This run uses the IHP SG13G2 PDK with a modified .lib file. The gates' delay, capacitance and power values were changed, so the results differ from those of the original IHP SG13G2. The other PDK files (.lef, .gds, wire RC) are unchanged.

## config.mk

```make
export PLATFORM = ihp-sg13g2
export DESIGN_NAME = timer_countdown
export DESIGN_NICKNAME = d
export VERILOG_FILES = /design/src/rtl/timer_pkg.sv /design/src/rtl/bcd_digit_down.sv /design/src/rtl/timer_countdown.sv
export SDC_FILE = /design/constraint.sdc
export NUM_CORES = 1
export LEC_CHECK = 0
export BUFFER_PORTS_ARGS = -buffer_cell sg13g2_buf_2
export CAP_MARGIN = 20
export CELL_PAD_IN_SITES_DETAIL_PLACEMENT = 1
export CELL_PAD_IN_SITES_GLOBAL_PLACEMENT = 1
export CORE_MARGIN = 20
export CORE_UTILIZATION = 44
export DETAILED_ROUTE_END_ITERATION = 10
export LIB_FILES = /design/modified/sg13g2_stdcell_typ_1p20V_25C.lib
export PLACE_DENSITY = 0.84
export SETUP_SLACK_MARGIN = 0.15
export SYNTH_ARGS = -nofsm -noshare
export SYNTH_HDL_FRONTEND = slang
export SYNTH_SLANG_ARGS = --single-unit
```

## constraint.sdc

```tcl
create_clock -name i_clk -period 3.3 [get_ports i_clk]
set_clock_uncertainty 0.1 [all_clocks]
set_input_delay 0.66 -clock i_clk [delete_from_list [all_inputs] [get_ports i_clk]]
set_output_delay 0.66 -clock i_clk [all_outputs]
set_load 0.01 [all_outputs]
```

## src/rtl/timer_pkg.sv

```systemverilog
// Shared types and constants for the MM:SS countdown timer.
package timer_pkg;

  typedef enum logic [1:0] {
    StIdle = 2'b00,
    StRun  = 2'b01,
    StDone = 2'b10
  } state_e;

  localparam logic [3:0] BCD_MAX      = 4'd9;
  localparam logic [3:0] SEC_TENS_MAX = 4'd5;

  // Four BCD digits, most significant first.
  typedef struct packed {
    logic [3:0] min_tens;
    logic [3:0] min_ones;
    logic [3:0] sec_tens;
    logic [3:0] sec_ones;
  } mmss_t;

  // Keypad entry: shift left one digit, new digit enters at seconds ones.
  function automatic mmss_t shift_in(mmss_t cur, logic [3:0] dig);
    mmss_t res;
    res.min_tens = cur.min_ones;
    res.min_ones = cur.sec_tens;
    res.sec_tens = cur.sec_ones;
    res.sec_ones = dig;
    return res;
  endfunction

  function automatic logic is_zero(mmss_t v);
    return (v == '0);
  endfunction

endpackage

```

## src/rtl/bcd_digit_down.sv

```systemverilog
// One BCD digit of the ripple-borrow decrementer.
module bcd_digit_down (
  input  logic [3:0] i_digit,
  input  logic       i_borrow,
  input  logic [3:0] i_wrap,
  output logic [3:0] o_digit,
  output logic       o_borrow
);

  // Decrement when borrowed from; a zero digit wraps and passes the borrow on.
  always_comb begin
    o_digit  = i_digit;
    o_borrow = 1'b0;
    if (i_borrow) begin
      if (i_digit == 4'd0) begin
        o_digit  = i_wrap;
        o_borrow = 1'b1;
      end else begin
        o_digit = i_digit - 4'd1;
      end
    end
  end

endmodule

```

## src/rtl/timer_countdown.sv

```systemverilog
// MM:SS setpoint entry and 1 Hz countdown with pause, clear and done states.
module timer_countdown
  import timer_pkg::*;
#(
  parameter logic [3:0] SEC_TENS_WRAP = SEC_TENS_MAX,
  parameter logic [3:0] DIGIT_WRAP    = BCD_MAX
) (
  input  logic       i_clk,
  input  logic       i_rst,
  input  logic [3:0] i_d,
  input  logic       i_loadn,
  input  logic       i_pgt_1hz,
  input  logic       i_startn,
  input  logic       i_stopn,
  input  logic       i_clearn,
  output logic [3:0] o_sec_ones,
  output logic [3:0] o_sec_tens,
  output logic [3:0] o_min_ones,
  output logic [3:0] o_min_tens,
  output logic       o_zero,
  output logic       o_running
);

  state_e r_state;
  state_e w_state_d;
  mmss_t  r_digits;
  mmss_t  w_digits_d;
  mmss_t  w_shifted;
  mmss_t  w_dec;
  logic   r_zero;
  logic   r_running;
  logic   r_loadn_q;
  logic   r_tick_q;
  logic   w_load_ev;
  logic   w_tick_ev;
  logic   w_load_ok;
  logic   w_b_so;
  logic   w_b_st;
  logic   w_b_mo;
  logic   w_underflow;

  assign w_load_ev = r_loadn_q & ~i_loadn;
  assign w_tick_ev = ~r_tick_q & i_pgt_1hz;
  // Non-BCD codes from the keypad are dropped.
  assign w_load_ok = w_load_ev & (i_d <= BCD_MAX);
  assign w_shifted = shift_in(r_digits, i_d);

  bcd_digit_down u_sec_ones (
    .i_digit  (r_digits.sec_ones),
    .i_borrow (1'b1),
    .i_wrap   (DIGIT_WRAP),
    .o_digit  (w_dec.sec_ones),
    .o_borrow (w_b_so)
  );

  bcd_digit_down u_sec_tens (
    .i_digit  (r_digits.sec_tens),
    .i_borrow (w_b_so),
    .i_wrap   (SEC_TENS_WRAP),
    .o_digit  (w_dec.sec_tens),
    .o_borrow (w_b_st)
  );

  bcd_digit_down u_min_ones (
    .i_digit  (r_digits.min_ones),
    .i_borrow (w_b_st),
    .i_wrap   (DIGIT_WRAP),
    .o_digit  (w_dec.min_ones),
    .o_borrow (w_b_mo)
  );

  bcd_digit_down u_min_tens (
    .i_digit  (r_digits.min_tens),
    .i_borrow (w_b_mo),
    .i_wrap   (DIGIT_WRAP),
    .o_digit  (w_dec.min_tens),
    .o_borrow (w_underflow)
  );

  // Next-state and next-digit decode; priority clear > stop > start > load/tick.
  always_comb begin
    w_state_d  = r_state;
    w_digits_d = r_digits;
    if (!i_clearn) begin
      w_digits_d = '0;
      w_state_d  = StIdle;
    end else begin
      unique case (r_state)
        StIdle: begin
          if (w_load_ok) begin
            w_digits_d = w_shifted;
          end
          // Start sees the post-load digits so load+start in one cycle works.
          if (i_stopn && !i_startn && !is_zero(w_digits_d)) begin
            w_state_d = StRun;
          end
        end
        StRun: begin
          if (!i_stopn) begin
            w_state_d = StIdle;
          end else if (w_tick_ev) begin
            // Underflow cannot occur from a nonzero count; clamp defensively.
            if (w_underflow) begin
              w_digits_d = '0;
              w_state_d  = StDone;
            end else begin
              w_digits_d = w_dec;
              if (is_zero(w_dec)) begin
                w_state_d = StDone;
              end
            end
          end
        end
        StDone: begin
          if (i_stopn && w_load_ok) begin
            w_digits_d = w_shifted;
            w_state_d  = StIdle;
          end
        end
        default: begin
          w_digits_d = '0;
          w_state_d  = StIdle;
        end
      endcase
    end
  end

  // State, digit and flag registers plus edge-detect history.
  always_ff @(posedge i_clk) begin
    if (i_rst) begin
      r_state   <= StIdle;
      r_digits  <= '0;
      r_zero    <= 1'b1;
      r_running <= 1'b0;
      r_loadn_q <= 1'b1;
      r_tick_q  <= 1'b1;
    end else begin
      r_state   <= w_state_d;
      r_digits  <= w_digits_d;
      r_zero    <= is_zero(w_digits_d);
      r_running <= (w_state_d == StRun);
      r_loadn_q <= i_loadn;
      r_tick_q  <= i_pgt_1hz;
    end
  end

  assign o_sec_ones = r_digits.sec_ones;
  assign o_sec_tens = r_digits.sec_tens;
  assign o_min_ones = r_digits.min_ones;
  assign o_min_tens = r_digits.min_tens;
  assign o_zero     = r_zero;
  assign o_running  = r_running;

endmodule

```

## ihp-sg13g2_excerpts/config.mk

```make
# Excerpt of ihp-sg13g2/config.mk
# A value set with ?= is a default, which the design's own settings replace.
export DONT_USE_CELLS += \
sg13g2_lgcp_1 \
sg13g2_sighold \
sg13g2_slgcp_1 \
sg13g2_dfrbp_2
export IO_PLACER_V ?= Metal2
export IO_PLACER_H ?= Metal3
export CORE_MARGIN ?= 17.5
export PLACE_DENSITY ?= 0.65
export MIN_ROUTING_LAYER    ?= Metal2
export MAX_ROUTING_LAYER    ?= Metal5
```

## ihp-sg13g2_excerpts/tech.lef

```lef
# Excerpt of ihp-sg13g2/lef/sg13g2_tech.lef
LAYER Metal2
  TYPE ROUTING ;
  DIRECTION VERTICAL ;
  PITCH 0.48 ;
  WIDTH 0.20 ;
END Metal2
LAYER Metal3
  TYPE ROUTING ;
  DIRECTION HORIZONTAL ;
  PITCH 0.42 ;
  WIDTH 0.20 ;
END Metal3
LAYER Metal4
  TYPE ROUTING ;
  DIRECTION VERTICAL ;
  PITCH 0.48 ;
  WIDTH 0.20 ;
END Metal4
LAYER Metal5
  TYPE ROUTING ;
  DIRECTION HORIZONTAL ;
  PITCH 0.42 ;
  WIDTH 0.20 ;
END Metal5
# Excerpt of ihp-sg13g2/lef/sg13g2_stdcell.lef
SITE CoreSite
  CLASS CORE ;
  SIZE 0.48 BY 3.78 ;
END CoreSite
```

## ihp-sg13g2_excerpts/setRC.tcl

```tcl
# Excerpt of ihp-sg13g2/setRC.tcl
# Resistance in kohm and capacitance in pF, per um of wire. Final timing uses extracted values instead.
set_layer_rc -layer Metal2 -resistance 2.53519E-03 -capacitance 1.69121E-04
set_layer_rc -layer Metal3 -resistance 1.54329E-03 -capacitance 1.82832E-04
set_layer_rc -layer Metal4 -resistance 6.31424E-04 -capacitance 1.66454E-04
set_layer_rc -layer Metal5 -resistance 6.84051E-04 -capacitance 8.57431E-05
set_wire_rc -signal -resistance 2.07259E-03 -capacitance 1.73072E-04
set_wire_rc -clock -resistance 2.48603E-03 -capacitance 1.44812E-04
```

## ihp-sg13g2_excerpts/modified/cells.lib

```liberty
/* modified .lib (not the original values) */
/* Excerpt of the modified library that the flow read. It holds, for a selection of cell families,
   the type with the most total area after synthesis. Some cells of the worst setup path after
   synthesis are included. Some of that path's arcs have their delay table, with only the index
   points near the path's slews and loads. Of an arc's conditions, only those that set its delay on
   the path are kept. Further tables are examples, with their first few index points only.
   Everything else is left out. */
/* /design/modified/sg13g2_stdcell_typ_1p20V_25C.lib (modified) */
library (sg13g2_stdcell_typ_1p20V_25C) {
  delay_model : table_lookup;
  capacitive_load_unit (1,pf);
  leakage_power_unit : "1pW";
  time_unit : "1ns";
  voltage_unit : "1V";
  nom_voltage : 1.2;
  power_lut_template (POWER_7x7ds1) {
    variable_1 : input_transition_time;
    variable_2 : total_output_net_capacitance;
  }
  lu_table_template (TIMING_DELAY_7x7ds1) {
    variable_1 : input_net_transition;
    variable_2 : total_output_net_capacitance;
  }
  power_lut_template (passive_POWER_7x1ds1) {
    variable_1 : input_transition_time;
  }
  cell (sg13g2_a21oi_1) {
    area : 9.072;
    cell_leakage_power : 190.032;
    pin (Y) {
      direction : "output";
      function : "!((A1*A2)+B1)";
    }
    pin (A1) {
      direction : "input";
      capacitance : 0.00388796;
    }
    pin (A2) {
      direction : "input";
      capacitance : 0.00393384;
    }
    pin (B1) {
      direction : "input";
      capacitance : 0.00371299;
    }
  }
  cell (sg13g2_a21oi_2) {
    area : 14.5152;
    pin (Y) {
      direction : "output";
      function : "!((A1*A2)+B1)";
      timing () {
        related_pin : "A2";
        timing_sense : negative_unate;
        timing_type : combinational;
        cell_fall (TIMING_DELAY_7x7ds1) {
          index_1 ("0.174, 0.3294, 0.6408");
          index_2 ("0.001, 0.0468");
          values ( \
            "0.117826, 0.282309", \
            "0.151354, 0.354783", \
            "0.195987, 0.467987" \
          );
        }
      }
    }
    pin (A1) {
      direction : "input";
      capacitance : 0.00749882;
    }
    pin (A2) {
      direction : "input";
      capacitance : 0.00784356;
    }
    pin (B1) {
      direction : "input";
      capacitance : 0.00727574;
    }
  }
  cell (sg13g2_a221oi_1) {
    area : 14.5152;
    pin (Y) {
      direction : "output";
      function : "!((A1*A2)+(B1*B2)+C1)";
      timing () {
        related_pin : "B2";
        timing_sense : negative_unate;
        timing_type : combinational;
        when : "(A1 * !A2 * B1 * !C1)";
        cell_rise (TIMING_DELAY_7x7ds1) {
          index_1 ("0.0186, 0.0966, 0.174, 0.3294");
          index_2 ("0.001, 0.0234");
          values ( \
            "0.145977, 0.417384", \
            "0.185323, 0.459122", \
            "0.214185, 0.495504", \
            "0.25848, 0.565745" \
          );
        }
      }
    }
    pin (A1) {
      direction : "input";
      capacitance : 0.00382685;
    }
    pin (A2) {
      direction : "input";
      capacitance : 0.00387319;
    }
    pin (B1) {
      direction : "input";
      capacitance : 0.00377264;
    }
    pin (B2) {
      direction : "input";
      capacitance : 0.00389656;
    }
    pin (C1) {
      direction : "input";
      capacitance : 0.00368411;
    }
  }
  cell (sg13g2_and4_1) {
    area : 14.5152;
    cell_leakage_power : 282.551;
    pin (X) {
      direction : "output";
      function : "(A*B*C*D)";
      timing () {
        related_pin : "A";
        timing_sense : positive_unate;
        timing_type : combinational;
        cell_rise (TIMING_DELAY_7x7ds1) {
          index_1 ("0.0186, 0.0966");
          index_2 ("0.001, 0.0234, 0.039");
          values ( \
            "0.0944399, 0.163219, 0.201041", \
            "0.119404, 0.188753, 0.226507" \
          );
        }
      }
    }
    pin (A) {
      direction : "input";
      capacitance : 0.00234607;
    }
    pin (B) {
      direction : "input";
      capacitance : 0.00247083;
    }
    pin (C) {
      direction : "input";
      capacitance : 0.00246628;
    }
    pin (D) {
      direction : "input";
      capacitance : 0.00247416;
    }
  }
  cell (sg13g2_buf_1) {
    area : 7.2576;
    cell_leakage_power : 145.618;
    pin (X) {
      direction : "output";
      function : "A";
      timing () {
        related_pin : "A";
        timing_sense : positive_unate;
        timing_type : combinational;
        cell_fall (TIMING_DELAY_7x7ds1) {
          index_1 ("0.0186, 0.0966, 0.174");
          index_2 ("0.039, 0.0648, 0.108");
          values ( \
            "0.124213, 0.174146, 0.257647", \
            "0.154064, 0.204037, 0.287548", \
            "0.172714, 0.22282, 0.306297" \
          );
        }
      }
    }
    pin (A) {
      direction : "input";
      capacitance : 0.00208232;
    }
  }
  cell (sg13g2_dfrbpq_1) {
    area : 48.9888;
    cell_leakage_power : 980.191;
    pin (Q) {
      direction : "output";
      function : "IQ";
      timing () {
        related_pin : "CLK";
        timing_sense : non_unate;
        timing_type : rising_edge;
        cell_rise (TIMING_DELAY_7x7ds1) {
          index_1 ("0.0186, 0.0966");
          index_2 ("0.001, 0.0234");
          values ( \
            "0.214147, 0.303532", \
            "0.26562, 0.355792" \
          );
        }
      }
    }
    pin (CLK) {
      direction : "input";
      capacitance : 0.00332362;
      internal_power () {
        rise_power (passive_POWER_7x1ds1) {
          index_1 ("0.0186, 0.0966, 0.174");
          values ( \
            "0.00983165, 0.00948784, 0.00951134" \
          );
        }
      }
    }
    pin (D) {
      direction : "input";
      capacitance : 0.00170354;
    }
    pin (RESET_B) {
      direction : "input";
      capacitance : 0.00610399;
    }
    ff (IQ,IQN) {
      clear : "RESET_B'";
      clocked_on : "CLK";
      next_state : "D";
    }
  }
  cell (sg13g2_inv_1) {
    area : 5.4432;
    cell_leakage_power : 127.896;
    pin (Y) {
      direction : "output";
      function : "!(A)";
      timing () {
        related_pin : "A";
        timing_sense : negative_unate;
        timing_type : combinational;
        cell_rise (TIMING_DELAY_7x7ds1) {
          index_1 ("0.0186, 0.0966");
          index_2 ("0.001, 0.0234, 0.039");
          values ( \
            "0.0191252, 0.0789541, 0.119167", \
            "0.0370451, 0.118462, 0.160278" \
          );
        }
      }
    }
    pin (A) {
      direction : "input";
      capacitance : 0.00341227;
    }
  }
  cell (sg13g2_mux2_1) {
    area : 18.144;
    cell_leakage_power : 374.435;
    pin (X) {
      direction : "output";
      function : "(!S*A0)+(S*A1)";
      timing () {
        related_pin : "A0";
        timing_sense : positive_unate;
        timing_type : combinational;
        cell_rise (TIMING_DELAY_7x7ds1) {
          index_1 ("0.0186, 0.0966, 0.174");
          index_2 ("0.001, 0.0234, 0.039");
          values ( \
            "0.0668757, 0.126655, 0.16423", \
            "0.0969375, 0.156998, 0.194655", \
            "0.117394, 0.178211, 0.215989" \
          );
        }
      }
      internal_power () {
        related_pin : "S";
        rise_power (POWER_7x7ds1) {
          index_1 ("0.0186, 0.0966");
          index_2 ("0.001, 0.0234, 0.039");
          values ( \
            "0.00835063, 0.00870078, 0.00872608", \
            "0.0082666, 0.00859899, 0.00865272" \
          );
        }
      }
    }
    pin (A0) {
      direction : "input";
      capacitance : 0.00383716;
    }
    pin (A1) {
      direction : "input";
      capacitance : 0.00398076;
    }
    pin (S) {
      direction : "input";
      capacitance : 0.00696943;
    }
  }
  cell (sg13g2_nand2_1) {
    area : 7.2576;
    cell_leakage_power : 225.05;
    pin (Y) {
      direction : "output";
      function : "!(A*B)";
    }
    pin (A) {
      direction : "input";
      capacitance : 0.00288593;
    }
    pin (B) {
      direction : "input";
      capacitance : 0.00297812;
    }
  }
  cell (sg13g2_nand3b_1) {
    area : 12.7008;
    pin (Y) {
      direction : "output";
      function : "!(!A_N*B*C)";
      timing () {
        related_pin : "C";
        timing_sense : negative_unate;
        timing_type : combinational;
        cell_fall (TIMING_DELAY_7x7ds1) {
          index_1 ("0.0186, 0.0966");
          index_2 ("0.001, 0.0234, 0.039");
          values ( \
            "0.0650535, 0.212016, 0.312688", \
            "0.0920394, 0.245107, 0.346319" \
          );
        }
      }
    }
    pin (A_N) {
      direction : "input";
      capacitance : 0.00222256;
    }
    pin (B) {
      direction : "input";
      capacitance : 0.00297309;
    }
    pin (C) {
      direction : "input";
      capacitance : 0.00298984;
    }
  }
  cell (sg13g2_nor2_1) {
    area : 7.2576;
    cell_leakage_power : 228.04;
    pin (Y) {
      direction : "output";
      function : "!(A+B)";
      internal_power () {
        related_pin : "B";
        rise_power (POWER_7x7ds1) {
          index_1 ("0.0186, 0.0966, 0.174");
          index_2 ("0.001, 0.0234");
          values ( \
            "0.0023832, 0.00282896", \
            "0.0022942, 0.00255872", \
            "0.00245861, 0.00253512" \
          );
        }
      }
    }
    pin (A) {
      direction : "input";
      capacitance : 0.00392248;
    }
    pin (B) {
      direction : "input";
      capacitance : 0.00376559;
    }
  }
  cell (sg13g2_nor4_2) {
    area : 21.7728;
    pin (Y) {
      direction : "output";
      function : "!(A+B+C+D)";
      timing () {
        related_pin : "A";
        timing_sense : negative_unate;
        timing_type : combinational;
        cell_rise (TIMING_DELAY_7x7ds1) {
          index_1 ("0.0186, 0.0966, 0.174, 0.3294");
          index_2 ("0.001, 0.0468");
          values ( \
            "0.155686, 0.54056", \
            "0.191324, 0.576968", \
            "0.21464, 0.604316", \
            "0.246312, 0.652364" \
          );
        }
      }
    }
    pin (A) {
      direction : "input";
      capacitance : 0.00742896;
    }
    pin (B) {
      direction : "input";
      capacitance : 0.00737514;
    }
    pin (C) {
      direction : "input";
      capacitance : 0.00731696;
    }
    pin (D) {
      direction : "input";
      capacitance : 0.00713882;
    }
  }
  cell (sg13g2_o21ai_1) {
    area : 9.072;
    cell_leakage_power : 315.334;
    pin (Y) {
      direction : "output";
      function : "!((A1+A2)*B1)";
      timing () {
        related_pin : "A1";
        timing_sense : negative_unate;
        timing_type : combinational;
        cell_rise (TIMING_DELAY_7x7ds1) {
          index_1 ("0.0186, 0.0966, 0.174");
          index_2 ("0.001, 0.0234, 0.039");
          values ( \
            "0.0668415, 0.223627, 0.330984", \
            "0.0953483, 0.256032, 0.363672", \
            "0.113884, 0.283765, 0.391799" \
          );
        }
      }
    }
    pin (A1) {
      direction : "input";
      capacitance : 0.00370871;
    }
    pin (A2) {
      direction : "input";
      capacitance : 0.00367466;
    }
    pin (B1) {
      direction : "input";
      capacitance : 0.00353059;
    }
  }
  cell (sg13g2_or4_1) {
    area : 14.5152;
    cell_leakage_power : 255.665;
    pin (X) {
      direction : "output";
      function : "(A+B+C+D)";
      timing () {
        related_pin : "A";
        timing_sense : positive_unate;
        timing_type : combinational;
        cell_rise (TIMING_DELAY_7x7ds1) {
          index_1 ("0.0186, 0.0966, 0.174");
          index_2 ("0.001, 0.0234, 0.039");
          values ( \
            "0.079709, 0.161885, 0.214024", \
            "0.130543, 0.212539, 0.264695", \
            "0.165671, 0.249124, 0.30109" \
          );
        }
      }
    }
    pin (A) {
      direction : "input";
      capacitance : 0.0031313;
    }
    pin (B) {
      direction : "input";
      capacitance : 0.00302155;
    }
    pin (C) {
      direction : "input";
      capacitance : 0.00298191;
    }
    pin (D) {
      direction : "input";
      capacitance : 0.00288257;
    }
  }
  cell (sg13g2_tiehi) {
    area : 7.2576;
    cell_leakage_power : 153.875;
    pin (L_HI) {
      direction : "output";
      function : "1";
    }
  }
}
```

# results with the modified .lib
# --- Word-level counts from Yosys, hierarchy flattened ---
# Cells that the tools add are included.
# Widths: inputs -> output; s select.
word_totals:
  regBits: 22
  in_bits: 11
  out_inout_bits: 18
  elab_cells: 66
op_classes:
  n_addsub: 4
  n_lt_le_gt_ge: 1
  n_eq_ne: 3
  n_mux: 31
  n_bitwise: 5
  reduce_logical: 13
op_table:
  columns: ["operator", "count"]
  rows:
  - ["$mux 16", 8]
  - ["$logic_not 16->1", 3]
  - ["$pmux 16 s3", 1]
  - ["$mux 4", 7]
  - ["$logic_not 4->1", 4]
  - ["$sub 4x1->4 const B", 4]
  - ["$mux 2", 7]
  - ["$mux 1", 7]
  - ["$pmux 2 s3", 1]
  - ["$eq 2x1->1 const B", 2]
  - ["$le 4x4->1 const B", 1]
  - ["$and 1x1->1", 3]
  - ["$logic_and 1x1->1", 3]
  - ["$eq 2x2->1 const B", 1]
  - ["$logic_not 1->1", 2]
  - ["$logic_not 2->1", 1]
  - ["$not 1->1", 2]

# --- Logic depth before layout (Yosys ltp) ---
logic_depth:
  word_depth: 13
  depth_mapped: 9
  ltp_nobuf: 7

# --- Modules after synthesis ---
# A second synthesis with hierarchy kept.
hier_totals:
  hier_cells: 249
  area_unflattened_um2: 3300.1
by_module_without_submodules:
  columns: ["mod", "instances", "cells_per_inst", "area_per_inst_um2", "seq_area_each_um2"]
  rows:
  - ["timer_countdown", 1, 189, 2639.6, 1028.8]
  - ["bcd_digit_down", 4, 15, 165.1, 0.0]

# --- Worst setup path after synthesis ---
# No wires, ideal clock.
synth_timing:
  kind: "input -> register"
  start: "in i_pgt_1hz"
  end: "reg r_zero, in the netlist o_zero"
  setup_time_ns: 0.167
  t_arrival_ns: 2.369
  required_ns: 3.033
  setup_slack_ns: 0.665
  stages: 8
  n_path_buf: 1
  path_cell_list: "nand3b_1 -> buf_1 -> nor4_2 -> a21oi_2 -> a221oi_1 -> nand4_1 -> nor4_1 -> a21o_1"
synth_via:
  elab_chain_len: 6
synth_rtl:
  columns: ["element", "line", "source"]
  rows:
  - ["start, declared", "timer_countdown.sv:12", "input logic i_pgt_1hz,"]
  - ["$and 1x1->1", "timer_countdown.sv:43", "assign w_tick_ev = ~r_tick_q & i_pgt_1hz;"]
  - ["$mux 16", "timer_countdown.sv:101", "end else if (w_tick_ev) begin"]
  - ["$mux 16", "timer_countdown.sv:99", "if (!i_stopn) begin"]
  - ["$pmux 16 s3", "timer_countdown.sv:88", "unique case (r_state)"]
  - ["$mux 16", "timer_countdown.sv:84", "if (!i_clearn) begin"]
  - ["$logic_not 16->1", "timer_pkg.sv:32", "return (v == '0);"]
  - ["end signal, assigned", "timer_countdown.sv:140", "r_zero <= is_zero(w_digits_d);"]
  - ["end, declared", "timer_countdown.sv:30", "logic r_zero;"]
# Every way passes these cells.
# A chain may end at the register's enable or synchronous reset.

# --- Worst setup path in the final report ---
layout_timing:
  start: "in i_stopn"
  end: "reg r_zero, in the netlist o_zero"
layout_via:
  elab_chain_len: 5
  word_cells_on_any_way: 6
  classes_between: "mux (4); reduce/logical (2)"
layout_rtl:
  columns: ["element", "line", "source"]
  rows:
  - ["start, declared", "timer_countdown.sv:14", "input logic i_stopn,"]
  - ["$logic_and 1x1->1", "timer_countdown.sv:115", "if (i_stopn && w_load_ok) begin"]
  - ["$mux 16", "timer_countdown.sv:115", null]
  - ["$pmux 16 s3 *", "timer_countdown.sv:88", null]
  - ["$mux 16 *", "timer_countdown.sv:84", null]
  - ["$logic_not 16->1 *", "timer_pkg.sv:32", null]
# Mark *: on every way between the ends. The rest lies on a longest branch, timed or not.

# --- Cells and area after synthesis, for the excerpt's cell types ---
synth_cell_usage:
  columns: ["cell", "count", "area_um2"]
  rows:
  - ["dfrbpq_1", 21, 1028.8]
  - ["mux2_1", 13, 235.9]
  - ["nor2_1", 27, 196.0]
  - ["a21oi_1", 17, 154.2]
  - ["a221oi_1", 7, 101.6]
  - ["nand2_1", 14, 101.6]
  - ["o21ai_1", 11, 99.8]
  - ["buf_1", 12, 87.1]
  - ["or4_1", 5, 72.6]
  - ["inv_1", 11, 59.9]
  - ["and4_1", 3, 43.5]
  - ["nand3b_1", 2, 25.4]
  - ["nor4_2", 1, 21.8]
  - ["a21oi_2", 1, 14.5]
  - ["tiehi", 1, 7.3]
  - ["types not in the excerpt (14)", 59, 629.4]
  - ["all cells", 205, 2879.3]

# --- Cell delays on the worst setup path before layout ---
# No wires, ideal clock.
synth_launch:
  kind: "input -> register"
  input_arrival_ns: 0.6600
synth_path_arcs:
  columns: ["cell", "arc", "edges", "in_slew_ns", "fanout", "load_cap_pF", "cell_delay_ns", "out_arrival_ns"]
  rows:
  - ["nand3b_1", "C->Y", "rise->fall", 0.0000, 1, 0.0021, 0.0655, 0.7255]
  - ["buf_1", "A->X", "fall->fall", 0.0492, 10, 0.0392, 0.1363, 0.8618]
  - ["nor4_2", "A->Y", "fall->rise", 0.1105, 7, 0.0332, 0.4668, 1.3285]
  - ["a21oi_2", "A2->Y", "rise->fall", 0.4703, 4, 0.0135, 0.2353, 1.5639]
  - ["a221oi_1", "B2->Y", "fall->rise", 0.1524, 2, 0.0068, 0.2780, 1.8418]
  - ["nand4_1", "A->Y", "rise->fall", 0.2189, 1, 0.0035, 0.1438, 1.9857]
  - ["nor4_1", "D->Y", "fall->rise", 0.1162, 1, 0.0035, 0.1833, 2.1690]
  - ["a21o_1", "A1->X", "rise->rise", 0.1843, 1, 0.0017, 0.1996, 2.3686]
synth_path_end:
  t_arrival_ns: 2.3686
  required_ns: 3.0335
  setup_slack_ns: 0.6649

# results with the modified .lib
==> results.yml <==
status:
  status: "completed"
power_and_ir_drop:
  p_leak_nw: 384
  p_int_w: 0.000474
  p_sw_w: 0.000111
  p_sw_share_pct: 18.9
  combPwrFrac_pct: 10.3
  clkPwrFrac_pct: 36.9
  vdd_ir_drop_max_mv: 1.94
  power.share.sequential_pct: 52.8
  p_per_area_mw_per_mm2: 174
sta:
  hold_viol: 0
  rsz0062_at_grt: "no"
  setup_viol_count_final: 0
  worst_pin_slew_ps: 578
  slew-limit-headroom_pct: 76.9
  fin_crit_sh_pct: 82.3
  drv_fanout: 0
  slew_viol_final: 0
  timing.fmax_mhz: 368
  holdWs_ps: 484
  tns_ps: 0
  post-route-min-period_ps: 2720
logic_synthesis:
  ys.warnings.count: 1
  synth.distinct_cells: 29
  synth_top_area_share_pct: 35.7
  synth_top_area_cell: "dfrbpq_1"
  synth-seq-cells: 21
  synth_cells: 205
  synthesis.area_sq_mm: 0.00288
  avgSynthCellArea_sq_um: 14.0
  synth_area_leaders: "dfrbpq_1 (36%), mux2_1 (8.2%), nor2_1 (6.8%), a21oi_1 (5.4%), a221oi_1 (3.5%)"
  synth_seq_area_share_pct: 35.7
floorplan:
  die_x_um: 121
  rows: 20
  start_util_pct: 47.2
  fp.dieH_um: 121
  ios: 29
  taps: 0
  core_area_sq_mm: 0.00610
  die-area_sq_mm: 0.0146
clock_tree:
  cts_root_buffer: "buf_4"
  clk_path_buf_depth: 2
  postCtsResizedCells: 0
  cts_tree: "done"
  insertion_delay_ps: 170
  htreeDepth: 2
  hold_buffers: 0
  cts_setup_buffers: 0
  clk_pin_slew_ps: 50
  clock_sinks: 21
  cts_buffers: 5
detailed_routing:
  viasPerCell: 6.37
  vias: 1670
  wl_um: 7380
  first_pass_iters: 4
  wire_per_inst_um: 28.2
  drtIter0Drc: 161
  drtAntennaViolNets: 0
  drc: 0
global_route:
  grt_pass1_wl_um: 11800
  grt_max_degree: 9
  overflow: 0
  antenna_found_initial: 0
  grt_pass1_vias: 1768
  grt_usage_pct: 7.36
critical_path:
  path_max_fanout: 5
  worst-setup-path-type: "input pin to flop"
  arrival_ps: 2620
  timing.rr.start: "o_sec_ones[1]"
  r2r_end: "o_zero"
  worstSetupStartpointType: "input pin"
  ff2ff_setup_slack_ps: 640
  worstPathRequired_ps: 3200
  ff2ff_path_depth: 7
  cp-end-kind: "flop"
finish:
  num_antenna_cells: 0
  syn_to_final_growth_pct: 16.7
  fin_nets: 272
  final_common_cell: "buf_2"
  fin_area_sq_mm: 0.00336
  layout_common_cells: "buf_2 (28), nor2_1 (27), dfrbpq_1 (21), tiehi (21), a21oi_1 (17)"
  post-route-util_pct: 55.1
  drive_gt1_share_pct: 14.5
  fin_cells: 262
hold_path:
  hold_end: "o_running"
  hp-start: "o_running"
  hold_class: "flop to flop"
  hold_path_depth: 2
placed_design:
  dp.cells: 254
  post_dp_cell_area_sq_mm: 0.00324
  place_hpwl_um: 5770
  port_buffers: 28
  gp_congestion: 0.490
job:
  maxCapViolations: 0
## critical path: stages
cell and delay, ps:
buf_2 70, nand3b_1 210, nor4_2 320, a21oi_2 220, a221oi_1 440, nand4_1 230
nor4_1 230, a21o_1 230
## power groups by stage
stage               logic [W]  registers [W]  clock network [W]
floorplan           0.0000405       0.000313                  0
global placement    0.0000583       0.000313                  0
detailed placement  0.0000590       0.000313                  0
CTS                 0.0000593       0.000309           0.000219
global route        0.0000657       0.000309           0.000227
finish              0.0000604       0.000309           0.000216
## synthesized netlist by cell type (all sizes together)
library cell   n
nor2          27
dfrbpq        21
a21oi         18
buf           15
nand2         14
mux2          13
inv           11
o21ai         11
nor4          10
nand3          9
a221oi         7
nand2b         6
nor2b          6
a22oi          5
or2            5
or4            5
nand4          4
nor3           4
and3           3
and4           3
a21o           2
nand3b         2
or3            2
and2           1
tiehi          1
## worst max path at each step
stage	slack [ps]	start	cells past startpoint	endpoint
6_report	580	i_stopn	8	o_zero
5_1_grt	510	i_stopn	8	o_zero
4_1_cts	670	i_stopn	8	o_zero
3_5_place_dp	500	i_stopn	8	o_zero
3_3_place_gp	600	i_stopn	10	o_zero
2_1_floorplan	660	i_pgt_1hz	8	o_zero
## final cells by class
cell class / instances / area [sq um]
Clock buffer: 8 / 116
Fill cell: 460 / 2740
Inverter: 11 / 59.9
Multi-Input combinational cell: 157 / 1630
Sequential cell: 21 / 1030
Tie cell: 21 / 152
Timing Repair Buffer: 44 / 370
## kinds of logic (layout without fill, tap and decap cells)
logic type | count (synthesis) | after routing | synth area share [%]
other cells | 1 | 21 | 0.252
flops | 21 | 21 | 35.7
compound gates | 43 | 43 | 15.6
buf+inv | 26 | 63 | 7.31
simple gates | 101 | 101 | 32.9
mux | 13 | 13 | 8.19
## per-stage QoR
stage / worst slack, ps / power (W)
finish: 585 / 0.000585
global route: 506 / 0.000602
CTS: 674 / 0.000587
detailed placement: 497 / 0.000372
global placement: 602 / 0.000371
floorplan: 665 / 0.000353
## routing by layer
metal,routed length [um],vias to the layer above,track usage [%]
Metal1,-,844,-
Metal2,3880,792,18.8
Metal4,228,0,0.0992
Metal5,0,-,0
Metal3,3270,34,11.5
## state kept, by name, indices dropped and copies added, names as in the netlist
name / flops
o_sec_ones: 4
o_zero: 1
r_tick_q: 1
o_running: 1
o_min_tens: 4
r_loadn_q: 1
o_sec_tens: 4
o_min_ones: 4
r_state: 1
Power figures use the tool's default switching activity.
